`src/rtl/uart_cmd_parser.sv`:
```
// Host command responder: decodes 6-byte A5 frames from the UART into EEPROM
// requests and returns a paced 3-byte 5A response through the transmitter.
module uart_cmd_parser #(
   parameter int unsigned byte_gap  = 2200,
   parameter int unsigned timeout   = 500000,
   parameter int unsigned cnt_width = 20
) (
   input  logic        clk,
   input  logic        rst_n,
   input  logic [7:0]  rx_dat,
   input  logic        rx_rdy,
   output logic        tx_en,
   output logic [7:0]  tx_dat,
   output logic        cmd_valid,
   input  logic        cmd_ready,
   output logic        cmd_wr,
   output logic [15:0] cmd_addr,
   output logic [7:0]  cmd_wdat,
   input  logic        cmd_done,
   input  logic [7:0]  cmd_rdat,
   output logic [7:0]  err_cnt
);

   localparam logic [7:0] SOF_RX  = 8'hA5;
   localparam logic [7:0] SOF_TX  = 8'h5A;
   localparam logic [7:0] OP_WR   = 8'h01;
   localparam logic [7:0] OP_RD   = 8'h02;
   localparam logic [7:0] ST_OK   = 8'h00;
   localparam logic [7:0] ST_CHK  = 8'hE1;
   localparam logic [7:0] ST_CMD  = 8'hE2;
   localparam logic [7:0] ST_TMO  = 8'hE3;
   localparam logic [cnt_width-1:0] TMO_LAST   = cnt_width'(timeout);
   localparam logic [cnt_width-1:0] GAP_LAST   = cnt_width'(byte_gap - 1);
   // RESP2 lasts one cycle, so DRAIN covers the remaining byte_gap-1 cycles
   localparam logic [cnt_width-1:0] DRAIN_LAST = cnt_width'(byte_gap - 2);

   typedef enum logic [3:0] {
      S_IDLE, S_CMD, S_ADRH, S_ADRL, S_DATA, S_CHK,
      S_ISSUE, S_WAIT, S_RESP0, S_RESP1, S_RESP2, S_DRAIN
   } state_t;

   state_t                 state_q, state_d;
   logic [cnt_width-1:0]   cnt_q, cnt_d;
   logic [7:0]             op_q, op_d;
   logic [7:0]             chk_q, chk_d;
   logic [7:0]             status_q, status_d;
   logic [7:0]             rdata_q, rdata_d;
   logic                   tx_en_q, tx_en_d;
   logic [7:0]             tx_dat_q, tx_dat_d;
   logic                   cmd_valid_q, cmd_valid_d;
   logic                   cmd_wr_q, cmd_wr_d;
   logic [15:0]            cmd_addr_q, cmd_addr_d;
   logic [7:0]             cmd_wdat_q, cmd_wdat_d;
   logic [7:0]             err_cnt_q, err_cnt_d;
   logic                   resp_start;
   logic                   tmo;
   logic                   gap_done;

   always_comb begin
      state_d     = state_q;
      cnt_d       = (cnt_q == '1) ? cnt_q : cnt_q + cnt_width'(1);
      op_d        = op_q;
      chk_d       = chk_q;
      status_d    = status_q;
      rdata_d     = rdata_q;
      tx_en_d     = 1'b0;
      tx_dat_d    = tx_dat_q;
      cmd_valid_d = cmd_valid_q;
      cmd_wr_d    = cmd_wr_q;
      cmd_addr_d  = cmd_addr_q;
      cmd_wdat_d  = cmd_wdat_q;
      err_cnt_d   = err_cnt_q;
      resp_start  = 1'b0;
      tmo         = (cnt_q >= TMO_LAST);
      gap_done    = (cnt_q >= GAP_LAST);

      case (state_q)
         S_IDLE: begin
            if (rx_rdy && (rx_dat == SOF_RX)) state_d = S_CMD;
         end
         S_CMD: begin
            if (rx_rdy) begin
               op_d    = rx_dat;
               chk_d   = rx_dat;
               state_d = S_ADRH;
            end else if (tmo) begin
               state_d = S_IDLE;
            end
         end
         S_ADRH: begin
            if (rx_rdy) begin
               cmd_addr_d[15:8] = rx_dat;
               chk_d            = chk_q ^ rx_dat;
               state_d          = S_ADRL;
            end else if (tmo) begin
               state_d = S_IDLE;
            end
         end
         S_ADRL: begin
            if (rx_rdy) begin
               cmd_addr_d[7:0] = rx_dat;
               chk_d           = chk_q ^ rx_dat;
               state_d         = S_DATA;
            end else if (tmo) begin
               state_d = S_IDLE;
            end
         end
         S_DATA: begin
            if (rx_rdy) begin
               cmd_wdat_d = rx_dat;
               chk_d      = chk_q ^ rx_dat;
               state_d    = S_CHK;
            end else if (tmo) begin
               state_d = S_IDLE;
            end
         end
         S_CHK: begin
            // checksum error outranks an unknown opcode
            if (rx_rdy) begin
               if ((chk_q ^ rx_dat) != 8'h00) begin
                  status_d   = ST_CHK;
                  rdata_d    = 8'h00;
                  resp_start = 1'b1;
               end else if ((op_q != OP_WR) && (op_q != OP_RD)) begin
                  status_d   = ST_CMD;
                  rdata_d    = 8'h00;
                  resp_start = 1'b1;
               end else begin
                  cmd_valid_d = 1'b1;
                  cmd_wr_d    = (op_q == OP_WR);
                  state_d     = S_ISSUE;
               end
            end else if (tmo) begin
               state_d = S_IDLE;
            end
         end
         S_ISSUE: begin
            if (cmd_ready) begin
               cmd_valid_d = 1'b0;
               state_d     = S_WAIT;
            end
         end
         S_WAIT: begin
            if (cmd_done) begin
               status_d   = ST_OK;
               rdata_d    = cmd_wr_q ? cmd_wdat_q : cmd_rdat;
               resp_start = 1'b1;
            end else if (tmo) begin
               status_d   = ST_TMO;
               rdata_d    = 8'h00;
               resp_start = 1'b1;
            end
         end
         S_RESP0: begin
            if (gap_done) begin
               tx_en_d  = 1'b1;
               tx_dat_d = status_q;
               state_d  = S_RESP1;
            end
         end
         S_RESP1: begin
            if (gap_done) begin
               tx_en_d  = 1'b1;
               tx_dat_d = rdata_q;
               state_d  = S_RESP2;
            end
         end
         S_RESP2: begin
            state_d = S_DRAIN;
         end
         S_DRAIN: begin
            if (cnt_q >= DRAIN_LAST) state_d = S_IDLE;
         end
         default: begin
            state_d = S_IDLE;
         end
      endcase

      // first response byte is launched on the transition into RESP0
      if (resp_start) begin
         state_d  = S_RESP0;
         tx_en_d  = 1'b1;
         tx_dat_d = SOF_TX;
         if ((status_d != ST_OK) && (err_cnt_q != 8'hFF)) err_cnt_d = err_cnt_q + 8'd1;
      end

      if (state_d != state_q) cnt_d = '0;
   end

   always_ff @(posedge clk) begin
      if (!rst_n) begin
         state_q     <= S_IDLE;
         cnt_q       <= '0;
         op_q        <= 8'h00;
         chk_q       <= 8'h00;
         status_q    <= 8'h00;
         rdata_q     <= 8'h00;
         tx_en_q     <= 1'b0;
         tx_dat_q    <= 8'h00;
         cmd_valid_q <= 1'b0;
         cmd_wr_q    <= 1'b0;
         cmd_addr_q  <= 16'h0000;
         cmd_wdat_q  <= 8'h00;
         err_cnt_q   <= 8'h00;
      end else begin
         state_q     <= state_d;
         cnt_q       <= cnt_d;
         op_q        <= op_d;
         chk_q       <= chk_d;
         status_q    <= status_d;
         rdata_q     <= rdata_d;
         tx_en_q     <= tx_en_d;
         tx_dat_q    <= tx_dat_d;
         cmd_valid_q <= cmd_valid_d;
         cmd_wr_q    <= cmd_wr_d;
         cmd_addr_q  <= cmd_addr_d;
         cmd_wdat_q  <= cmd_wdat_d;
         err_cnt_q   <= err_cnt_d;
      end
   end

   assign tx_en     = tx_en_q;
   assign tx_dat    = tx_dat_q;
   assign cmd_valid = cmd_valid_q;
   assign cmd_wr    = cmd_wr_q;
   assign cmd_addr  = cmd_addr_q;
   assign cmd_wdat  = cmd_wdat_q;
   assign err_cnt   = err_cnt_q;

endmodule

```
`config.mk`:
```
export PLATFORM = asap7
export DESIGN_NAME = uart_cmd_parser
export DESIGN_NICKNAME = d
export VERILOG_FILES = /design/src/rtl/uart_cmd_parser.sv
export SDC_FILE = /design/constraint.sdc
export NUM_CORES = 1
export LEC_CHECK = 0
export BUFFER_PORTS_ARGS = -buffer_cell BUFx2_ASAP7_75t_R
export CORE_MARGIN = 1
export CORE_UTILIZATION = 57
export CORNER = TC
export CTS_CLUSTER_SIZE = 10
export DETAILED_ROUTE_END_ITERATION = 8
export PLACE_DENSITY = 0.8
export SYNTH_ARGS = -nofsm -noshare
export SYNTH_HDL_FRONTEND = slang
export SYNTH_SLANG_ARGS = --single-unit
```
`constraint.sdc`:
```
# times in ps, capacitances in fF
create_clock -name clk -period 420 [get_ports clk]
set_input_delay 21 -clock clk [delete_from_list [all_inputs] [get_ports clk]]
set_output_delay 21 -clock clk [all_outputs]
set_load 1 [all_outputs]
```
# Word level (Yosys, flattened, before mapping)
# Cells that the tools add are included.
[word_totals] reg_bits=99 in_bits=21 output_inout_bits=43 wordCells=129
[classes] add_sub_neg=2 n_lt_le_gt_ge=3 n_eq_ne=30 n_mux=49 n_bitwise=4 reduce_logical=26
[op_table] op="$mux W8" n=15
[op_table] op="$pmux W8 S2" n=4
[op_table] op="$mux W4" n=14
[op_table] op="$pmux W4 S12" n=1
[op_table] op="$ge A20 B12 Y1 const B" n=2
[op_table] op="$add A20 B1 Y20 const B" n=1
[op_table] op="$eq A20 B20 Y1 const B" n=1
[op_table] op="$ge A20 B19 Y1 const B" n=1
[op_table] op="$eq A4 B3 Y1 const B" n=4
[op_table] op="$eq A4 B4 Y1 const B" n=4
[op_table] op="$reduce_bool A8 Y1" n=2
[op_table] op="$ne A2 B2 Y1 const B" n=7
[op_table] op="$mux W1" n=12
[op_table] op="$ne A3 B3 Y1 const B" n=4
[op_table] op="$reduce_and A2 Y1" n=5
[op_table] op="$reduce_and A3 Y1" n=3
[op_table] op="$add A8 B1 Y8 const B" n=1
[op_table] op="$eq A4 B2 Y1 const B" n=2
[op_table] op="$eq A8 B1 Y1 const B" n=1
[op_table] op="$eq A8 B8 Y1 const B" n=1
[op_table] op="$ne A8 B1 Y1 const B" n=1
[op_table] op="$ne A8 B2 Y1 const B" n=1
[op_table] op="$ne A8 B8 Y1 const B" n=1
[op_table] op="$reduce_and A4 Y1" n=2
[op_table] op="other kinds (14)" n=24

# Depth between registers and ports, before layout
# Gate-level depths: netlist of the first run.
[logic_depth] word_depth=9 depth_mapped=11 ltp_nobuf=8

# Worst setup path before layout of the first run
# No wires, ideal clock.
[synth_timing] path_type="reg-to-reg" start="register state_q[1]" end="register cnt_q[3]" setup_ps=20.1 t_arrival_ps=351.7 t_required_ps=399.9 slack_ps=48.2 path_stages_with_launch=10 n_path_buf=1 synth_period_minus_slack_ps=371.8 path_cell_list="DFFHQNx1 -> INVx1 -> OR5x1 -> OR4x1 -> OA211x2 -> OA211x2 -> AOI211x1 -> OA21x2 -> BUFx6f -> AND3x2"
[synth_via] elab_chain_cells=7 word_cells_on_any_way=30 classes_between="eq/ne (12); mux (16); reduce/logical (2)"
[synth_lines] item="start: declaration" line="42" text="state_t state_q, state_d;"
[synth_lines] item="start signal: assignment" line="206" text="state_q <= state_d;"
[synth_lines] item="$mux W4" line="124" text="end else if ((op_q != OP_WR) && (op_q != OP_RD)) begin"
[synth_lines] item="$mux W4" line="120" text="if ((chk_q ^ rx_dat) != 8'h00) begin"
[synth_lines] item="$mux W4" line="119" text="if (rx_rdy) begin"
[synth_lines] item="$pmux W4 S12" line="77" text="case (state_q)"
[synth_lines] item="$mux W4" line="180" text="if (resp_start) begin"
[synth_lines] item="$ne A4 B4 Y1 *" line="187" text="if (state_d != state_q) cnt_d = '0;"
[synth_lines] item="$reduce_or A2 Y1 (no line) *"
[synth_lines] item="end signal: assignment" line="207" text="cnt_q <= cnt_d;"
[synth_lines] item="end: declaration" line="43" text="logic [cnt_width-1:0] cnt_q, cnt_d;"
# Every way passes the cells marked *; elsewhere a longest branch is shown, timed or not.
# A chain may end at the register's enable or synchronous reset.

# Worst setup path after layout of the first run
[layout_timing] start="register chk_q[0]" end="register cnt_q[16]"
[layout_via] elab_chain_cells=8 word_cells_on_any_way=11 classes_between="eq/ne (1); mux (7); bitwise (1); reduce/logical (2)"
[layout_lines] item="start: declaration" line="45" text="logic [7:0] chk_q, chk_d;"
[layout_lines] item="start signal: assignment" line="209" text="chk_q <= chk_d;"
[layout_lines] item="$xor A8 B8 Y8 *" line="120"
[layout_lines] item="$reduce_bool A8 Y1 *" line="120"
[layout_lines] item="$mux W4 / $mux W1 (equally long branches)" line="120"
[layout_lines] item="$mux W4 / $mux W1 (equally long branches)" line="119"
[layout_lines] item="$pmux W4 S12 / $pmux W1 S2 (equally long branches)" line="77"
[layout_lines] item="$mux W4 *" line="180"
[layout_lines] item="$ne A4 B4 Y1 *" line="187"
[layout_lines] item="$reduce_or A2 Y1 (no line) *"
# Marks and branches as above.

==> results.json, run 1 <==
{
  "run_status": "complete, no violations",
  "gr_m2_demand_resource": 0.214,
  "slowest_stage": "DFFHQNx1_ASAP7_75t_R",
  "floorplan.die.height_um": 13.5,
  "drive_gt1_frac": 0.425,
  "ys_ff_latch": 99,
  "critical_path.max_fanout": 20,
  "m4WireLength_um": 110,
  "grt_overflow_total": 0,
  "die_area_um2": 181,
  "use_m4": 0.0212,
  "finalSetupTns_ps": 0,
  "pwr_density_cell_nw_per_um2": 5960,
  "multi_input_logic_area_um2": 40.4,
  "worstHoldPathType": "input port to register",
  "cp_top_delay_family": "compound AO/OA/AOI/OAI gates",
  "finalClockSkew_ps": 4.68,
  "nets": 662,
  "grt_setup_unrepaired": "no",
  "post_dr_vias_cell": 7.22,
  "cts_tree": "done",
  "numPlacedInstances": 712,
  "grt_use_total": 0.0940,
  "netlist_top_cells_area": "DFFHQNx1_ASAP7_75t_R (38%), OA211x2_ASAP7_75t_R (9.2%), NAND2x1_ASAP7_75t_R (4.9%), AND2x2_ASAP7_75t_R (4.0%), INVx1_ASAP7_75t_R (4.0%)",
  "via_total_after_detailed_routing": 5262,
  "drc_violations_left": 0,
  "worst-r2r-setup-slack_ps": 17,
  "worst_ep_arrival_time_ps": 457,
  "io_buffers": 63,
  "synth_area_per_cell_um2": 0.131,
  "cts_buffers": 9,
  "final-setup-viol-count": 0,
  "core-area_um2": 129,
  "ff_latch_area_um2": 28.9,
  "ys.flop_type": "DFFHQNx1_ASAP7_75t_R",
  "synth-async-reset-ratio": 0,
  "path_clk_slew_ps": 29,
  "clockBufferDepth": 2,
  "yosysTopAreaCell": "DFFHQNx1_ASAP7_75t_R",
  "timing_hold_violations_final": 0,
  "layout.filler_cells": 671,
  "worstPathRequired_ps": 474,
  "critical_path_start_end_classification": "register to register",
  "cts_resized": 0,
  "clock_tree.htree_level_count": 3,
  "cts_sinks": 99,
  "gp_weighted_congestion": 0.608,
  "grt_pass1_vias": 4858,
  "synthDistinctLibCells": 37,
  "post_synth_inst_count": 573,
  "m2_length_um": 532,
  "grt.m3_usage": 0.184,
  "critical_path.max_stage_delay_ps": 66,
  "wl_mm": 1.37,
  "final_min_period_over_clock_period": 0.959,
  "syn-cell-area_um2": 75.0,
  "yosys_warnings": 1,
  "route.detailed.wl_per_inst_um": 1.87,
  "worstPathCellList": "XNOR2x2 -> OR4x1 -> OR4x1 -> OA211x2 -> OA211x2 -> AOI211x1 -> OA21x2 -> AND3x4",
  "grt_max_degree": 66,
  "synth_fp_nets": 594,
  "critical_path.n_buffers_inverters": 0,
  "global_route_hottest_layer": "M2",
  "final_antenna_diode_count": 0,
  "cp-end-kind": "register",
  "synth_common_cells": "DFFHQNx1_ASAP7_75t_R (99), INVx1_ASAP7_75t_R (68), OA211x2_ASAP7_75t_R (59)",
  "worst_slew_margin_rel": 0.501,
  "count_of_nets_left_with_antenna_violations_after_detail_routing": 0,
  "synth.yosys.seq_area_share": 0.385,
  "number_of_max_cap_violations": 0,
  "worst_setup_path_start_kind": "register",
  "dpl_cell_area_um2": 81.6,
  "layout-area-overhead-vs-synth_pct": 12.0,
  "floorplan.io_pins": 64,
  "fp-row-count": 42,
  "clk_tree_root_cell": "BUFx4_ASAP7_75t_R",
  "drt-initial-drc-count": 107,
  "die_width_um": 13.5,
  "power.leakage_nw": 85.9,
  "wl_m3_um": 665,
  "max-vdd-ir-drop_v": 0.00300,
  "floorplan.initialDensity": 0.580,
  "insertion_delay_ps": 67,
  "worst_slew_pin_slew_ps": 160,
  "fin_area_um2": 84.0,
  "timing_max_transition_violations_final": 0,
  "synth.most_common_cell": "DFFHQNx1_ASAP7_75t_R",
  "first_pass_grt_wire_length_mm": 2.22,
  "fin_cells": 729,
  "detailed_place_hpwl_mm": 1.00,
  "fmaxAchievable_ghz": 2.48,
  "detailedRoute.firstPassIterationCount": 5,
  "netlist.area_leader.share": 0.385,
  "fin_crit_ps": 403
}
## cells in the final DEF (no fill, tap or decap), drive strengths merged, types with 2 or more instances in the layout
cell / n
OR4: 10
NAND3: 3
OR3: 29
AO21: 27
NAND2: 42
XOR2: 11
BUF: 105
DFFHQN: 99
AND3: 26
AOI21: 2
OA21: 26
AO211: 2
AND5: 3
OAI21: 10
AND4: 6
XNOR2: 11
NOR3: 4
INV: 70
AOI211: 10
AO32: 9
AND2: 34
OA211: 59
OR5: 5
OR2: 17
NOR2: 20
## flip-flops by register name, indices dropped and copies added (netlist names)
signal / cells
cmd_valid: 1
err_cnt: 8
rdata_q: 8
cmd_wdat: 8
tx_dat: 8
state_q: 4
op_q: 8
chk_q: 8
cmd_wr: 1
cmd_addr: 16
cnt_q: 20
status_q: 8
tx_en: 1
## power breakdown
part / internal (mW) / switching, mW / leakage, nW
clock network: 0.102 / 0.0936 / 3.08
registers: 0.278 / 0.00130 / 21.7
logic: 0.0116 / 0.0141 / 61.2
## per-stage QoR
step / hold WS (ps) / power [mW] / setup slack (ps) / utilization
finish: 5.61 / 0.501 / 17.2 / 0.650
global route: 1.59 / 0.510 / 5.83 / 0.650
CTS: 3.20 / 0.502 / 17.6 / 0.650
detailed placement: 54.3 / 0.317 / 18.6 / 0.632
global placement: 54.1 / 0.317 / 23.5 / 0.632
floorplan: 40.4 / 0.309 / 48.2 / -
## layer usage
metal	part of all wire	up-vias
M1	-	2110
M5	0.042	0
M3	0.49	277
M6	0	0
M2	0.39	2812
M7	0	-
M4	0.081	63
## worst register-to-register path, delay by kind of cell (launching register included)
kind                      cells  stage delay, ps
and+or+nand+nor               3             133
xor gates and xnor gates      1              41
AOI/OAI and AO/OA             4             150
DFF                           1              66
## timing repair
action                                 in CTS  in global routing
hold buffers                                2                  0
endpoints found under the hold margin       8                  0
setup buffers                               0                  0
## layout make-up
class / instances / share of cell area
multi-input cells: 371 / 0.481
clock buffers: 14 / 0.0255
well taps: 84 / 0.0292
repair buffers: 91 / 0.0835
flip-flops and latches: 99 / 0.344
clock inverters: 1 / 0.00122
inverters: 69 / 0.0361
## cells by family (layout without fill, tap and decap cells)
| kind of cell | count (synthesis) | count (layout) | share of synthesized area |
|---|---|---|---|
| buffers and inverters | 103 | 175 | 0.0764 |
| flip-flops | 99 | 99 | 0.385 |
| AO/OA/AOI/OAI | 150 | 150 | 0.233 |
| AND/OR/NAND/NOR | 199 | 199 | 0.258 |
| XOR/XNOR | 22 | 22 | 0.0480 |
## path summary, 6_finish.rpt
kind	end	cells after the start	startpoint
setup / recovery	cnt_q[16]	8	chk_q[0]
hold / removal	rdata_q[0]	4	cmd_rdat[0]
setup reg to reg	cnt_q[16]	8	chk_q[0]
hold reg to reg	status_q[2]	1	status_q[2]
(Power assumes the default switching activity.)
==> run 2: changes to the inputs <==
- CORE_MARGIN: 1 -> 1.5
- clock period: 420 -> 480 ps (I/O delays scaled with it)
==> run 2 against run 1 <==
Clock power fell by 7%; setup slack gained 45 ps; combinational power fell by 16%; routed wire length rose by 0.73%; global-route usage down 1.3 points; cell area decreased by 0.94%; via count decreased by 1.0%; non-clock buffer count shrank 11; sequential power decreased by 13%; critical endpoint is now cnt_q[2]; largest power group unchanged.
==> results.json, run 2 (synthesized netlist as in run 1, its figures left out) <==
{
  "core-area_um2": 130,
  "worst_slew_margin_rel": 0.483,
  "worstHoldPathType": "input port to register",
  "clk_tree_root_cell": "BUFx4_ASAP7_75t_R",
  "power.leakage_nw": 84.2,
  "max-vdd-ir-drop_v": 0.00240,
  "finalSetupTns_ps": 0,
  "r2r_cells": 8,
  "cts_buffers": 9,
  "fmaxAchievable_ghz": 2.39,
  "detailedRoute.firstPassIterationCount": 4,
  "grt_use_total": 0.0807,
  "layout-area-overhead-vs-synth_pct": 11.0,
  "via_total_after_detailed_routing": 5207,
  "final-setup-viol-count": 0,
  "number_of_max_cap_violations": 0,
  "grt_max_degree": 66,
  "run_status": "complete, no violations",
  "mostFrequentLayoutCell": "DFFHQNx1_ASAP7_75t_R",
  "worst_slew_pin_slew_ps": 165,
  "layout_common_cells": "DFFHQNx1_ASAP7_75t_R (99), BUFx2_ASAP7_75t_R (71), INVx1_ASAP7_75t_R (68)",
  "worst_ep_arrival_time_ps": 473,
  "final_antenna_diode_count": 0,
  "timing_max_transition_violations_final": 0,
  "finalClockSkew_ps": 4.95,
  "grt_setup_unrepaired": "no",
  "cts_tree": "done",
  "drc_violations_left": 0,
  "critical_path.max_fanout": 20,
  "cts_resized": 0,
  "io_buffers": 63,
  "critical_path.max_stage_delay_ps": 65,
  "cts_sinks": 99,
  "die_area_um2": 209,
  "worstReg2RegEnd": "cnt_q[2]",
  "gp_weighted_congestion": 0.589,
  "floorplan.initialDensity": 0.578,
  "grt_pass1_vias": 4883,
  "path_clk_slew_ps": 29,
  "min_path_cells": 2,
  "count_of_nets_left_with_antenna_violations_after_detail_routing": 0,
  "hold_path_startpoint": "rx_dat[2]",
  "cp-end-kind": "register",
  "fin_area_um2": 83.2,
  "timing_hold_violations_final": 0,
  "die_width_um": 14.5,
  "startpoint": "chk_q[1]",
  "pwr_density_cell_nw_per_um2": 5380,
  "setup_slack_ps": 61.9,
  "floorplan.die.height_um": 14.5,
  "worstPathCellList": "XNOR2x2 -> OR4x1 -> OR3x1 -> AO21x1 -> NOR2x1 -> AND4x1 -> OA21x2 -> AND3x4",
  "critical_path_start_end_classification": "register to register",
  "route.detailed.wl_per_inst_um": 1.91,
  "dpl_cell_area_um2": 80.1,
  "drive_gt1_frac": 0.416,
  "worstPathRequired_ps": 535,
  "holdPathEnd": "cmd_addr[10]",
  "clock_tree.htree_level_count": 3,
  "post-place-ws_ps": 67.5,
  "clockBufferDepth": 2,
  "insertion_delay_ps": 67,
  "drt-initial-drc-count": 187,
  "critical_path.reg2reg.startpoint": "chk_q[1]",
  "fin_crit_ps": 418,
  "detailed_place_hpwl_mm": 1.02,
  "grt_overflow_total": 0,
  "max_reg_flops": 20,
  "final_core_util": 0.641,
  "worst_setup_path_start_kind": "register",
  "floorplan.io_pins": 64,
  "wl_mm": 1.38,
  "post_dr_vias_cell": 7.24,
  "max_flop_register": "cnt_q",
  "final_min_period_over_clock_period": 0.871,
  "worst-r2r-setup-slack_ps": 62,
  "nets": 651,
  "slowest_stage": "DFFHQNx1_ASAP7_75t_R",
  "fp-row-count": 42,
  "first_pass_grt_wire_length_mm": 2.25
}
run 2: changes by cell type in the layout (fill, tap and decap cells not counted), sizes merged:
cell  before  now
BUF      105   94
INV       70   71
run 2: routing by layer:
layer | vias up | wire (µm) | global-route usage
M4 | 52 | 104 | 0.0156
M7 | - | 0 | 0
M5 | 0 | 47 | 0.0286
M1 | 2091 | - | -
M6 | 0 | 0 | 0
M2 | 2796 | 524 | 0.182
M3 | 268 | 699 | 0.166
run 2: layout make-up:
cell class / instances / area, µm²
timing repair buffer: 80 / 5.96
multi-input combinational: 371 / 40.4
clock buffer: 14 / 2.32
sequential: 99 / 28.9
clock inverter: 2 / 0.190
inverter: 69 / 3.03
fill: 686 / 46.6
tap: 84 / 2.45
run 2: critical path, delay by kind of cell, from the launching register on:
kind                      cells  cell delay, ps
AOI/OAI and AO/OA             2              91
xor gates and xnor gates      1              40
and+or+nand+nor               5             199
DFF                           1              65
run 2: what timing repair did:
item,CTS,global route
endpoints found under the hold margin,14,10
setup buffers,0,0
hold buffers,4,4
run 2: where the power goes:
group | switching [mW] | internal, mW
registers | 0.00109 | 0.243
logic | 0.0121 | 0.00938
clock network | 0.0829 | 0.0987
run 2: stage by stage:
stage / hold slack [ps] / power [mW] / cells
after global routing: 0.169 / 0.456 / 719
after global placement: 54.0 / 0.275 / 695
final: 4.09 / 0.447 / 719
after detailed placement: 54.1 / 0.276 / 695
after floorplan: 43.4 / 0.271 / 573
after CTS: 0.456 / 0.449 / 715
run 2: worst max path at each step:
stage                          end  depth (start not counted)
final                     cnt_q[2]                          8
after global routing      cnt_q[2]                          8
after CTS                 cnt_q[6]                          8
after detailed placement  cnt_q[2]                          8
after global placement    cnt_q[5]                          8
after floorplan           cnt_q[3]                          9
==> run 3: changes to the inputs <==
- CTS_BUF_LIST: not set -> BUFx4_ASAP7_75t_R
==> run 3 against run 2 <==
Register-to-register slack improved by 2 ps; via count fell by 0.79%; non-clock buffer count did not move; global-route usage did not move; hold slack improved by 0.29 ps; power fell by 13%; setup slack improved by 1.7 ps; routed wire length rose by 0.15%; count of clock-buffer cells in the layout fell by 5; critical path type unchanged; cell area fell by 1.3%; sequential power barely moved; utilization fell by 0.81 points.
==> results.json, run 3 (synthesized netlist as in run 1, its figures left out) <==
{
  "mostFrequentLayoutCell": "DFFHQNx1_ASAP7_75t_R",
  "worst_slew_margin_rel": 0.470,
  "clk_tree_root_cell": "BUFx4_ASAP7_75t_R",
  "fp-row-count": 42,
  "io_buffers": 63,
  "power.leakage_nw": 82.3,
  "use_m4": 0.0156,
  "worst_slew_pin_slew_ps": 169,
  "cts_resized": 0,
  "post_dr_vias_cell": 7.18,
  "cp-end-kind": "register",
  "floorplan.initialDensity": 0.578,
  "final_min_period_over_clock_period": 0.868,
  "fin_cells": 719,
  "die_area_um2": 209,
  "grt_pass1_vias": 4858,
  "drive_gt1_frac": 0.416,
  "layout-area-overhead-vs-synth_pct": 9.57,
  "grt.m3_usage": 0.165,
  "timing_max_transition_violations_final": 0,
  "drt-initial-drc-count": 173,
  "global_route_hottest_layer": "M2",
  "grt_max_degree": 66,
  "finalClockSkew_ps": 4.96,
  "layout_common_cells": "DFFHQNx1_ASAP7_75t_R (99), BUFx2_ASAP7_75t_R (71), INVx1_ASAP7_75t_R (68)",
  "gr_m2_demand_resource": 0.183,
  "core-area_um2": 130,
  "cts_sinks": 99,
  "critical_path.reg2reg.startpoint": "chk_q[1]",
  "nets": 651,
  "die_width_um": 14.5,
  "final-setup-viol-count": 0,
  "critical_path_start_end_classification": "register to register",
  "startpoint": "chk_q[1]",
  "path_clk_slew_ps": 29,
  "finalSetupTns_ps": 0,
  "first_pass_grt_wire_length_mm": 2.25,
  "drc_violations_left": 0,
  "cts_tree": "done",
  "detailedRoute.firstPassIterationCount": 4,
  "floorplan.io_pins": 64,
  "route.detailed.wl_per_inst_um": 1.92,
  "worstReg2RegEnd": "cnt_q[6]",
  "clock_tree.htree_level_count": 3,
  "insertion_delay_ps": 67,
  "number_of_max_cap_violations": 0,
  "clockBufferDepth": 2,
  "max_flop_register": "cnt_q",
  "dpl_cell_area_um2": 80.1,
  "max-vdd-ir-drop_v": 0.00199,
  "timing_hold_violations_final": 0,
  "max_reg_flops": 20,
  "count_of_nets_left_with_antenna_violations_after_detail_routing": 0,
  "wl_mm": 1.38,
  "cts_buffers": 9,
  "pwr_density_cell_nw_per_um2": 4730,
  "final.hold.worst_slack_ps": 4.38,
  "run_status": "complete, no violations",
  "fin_area_um2": 82.2,
  "gp_weighted_congestion": 0.589,
  "layout.filler_cells": 697,
  "timing.critical_path.to": "cnt_q[6]",
  "critical_path.max_fanout": 20,
  "final_antenna_diode_count": 0,
  "power.total_mw": 0.388,
  "worst_ep_arrival_time_ps": 471,
  "grt_overflow_total": 0,
  "grt_use_total": 0.0807,
  "fmaxAchievable_ghz": 2.40,
  "detailed_place_hpwl_mm": 1.02,
  "worstHoldPathType": "input port to register",
  "worst_setup_path_start_kind": "register",
  "floorplan.die.height_um": 14.5,
  "via_total_after_detailed_routing": 5166,
  "r2r_cells": 8,
  "numPlacedInstances": 695,
  "worst-r2r-setup-slack_ps": 64,
  "grt_setup_unrepaired": "no",
  "fin_crit_ps": 416,
  "worstPathRequired_ps": 534
}
run 3: cell count changes in the layout (fill, tap and decap cells not counted), sizes merged:
cell / change
BUF: -5
INV: +5
run 3: repair_timing:
item / in CTS / in global routing
setup buffers: 0 / 0
hold buffers: 4 / 4
endpoints found under the hold margin: 14 / 10
run 3: metal layers:
metal | wire length, µm | vias up | part of all wire
M7 | 0 | - | 0
M1 | - | 2089 | -
M3 | 698 | 284 | 0.51
M6 | 0 | 0 | 0
M5 | 46 | 0 | 0.033
M4 | 102 | 57 | 0.074
M2 | 528 | 2736 | 0.38
run 3: where the power goes:
part	total [mW]	internal, mW	leakage, nW	switching, mW
clock	0.123	0.0399	1.66	0.0826
sequential	0.244	0.243	21.7	0.00108
combinational	0.0216	0.00938	59.0	0.0122
total	0.388	0.292	82.3	0.0959
run 3: stage by stage:
step / util / setup WS [ps]
detailed placement: 0.617 / 67.5
CTS: 0.631 / 66.3
global route: 0.633 / 51.7
finish: 0.633 / 63.5
global placement: 0.617 / 71.7
floorplan: - / 108
run 3: cell type report:
class / instances / area, µm² / share of cell area
Clock inverter: 7 / 0.539 / 0.00657
Clock buffer: 9 / 0.919 / 0.0112
Multi-Input combinational cell: 371 / 40.4 / 0.492
Timing Repair Buffer: 80 / 5.96 / 0.0726
Tap cell: 84 / 2.45 / 0.0298
Sequential cell: 99 / 28.9 / 0.351
Inverter: 69 / 3.03 / 0.0369
run 3: worst min path at each step:
stage,from,endpoint,depth (start not counted)
after floorplan,rx_dat[0],cmd_addr[0],1
after global placement,status_q[2],status_q[2],1
after detailed placement,status_q[2],status_q[2],1
after CTS,rx_dat[1],cmd_addr[9],2
after global routing,rx_dat[2],cmd_addr[10],2
final,rx_dat[2],cmd_addr[10],2
run 3: worst max-delay path: stages (launching register included):
cell and delay, ps:
DFFHQNx1_ASAP7_75t_R 65, XNOR2x2_ASAP7_75t_R 40, OR4x1_ASAP7_75t_R 47, OR3x1_ASAP7_75t_R 37, AO21x1_ASAP7_75t_R 38, NOR2x1_ASAP7_75t_R 37
AND4x1_ASAP7_75t_R 38, OA21x2_ASAP7_75t_R 54, AND3x4_ASAP7_75t_R 40
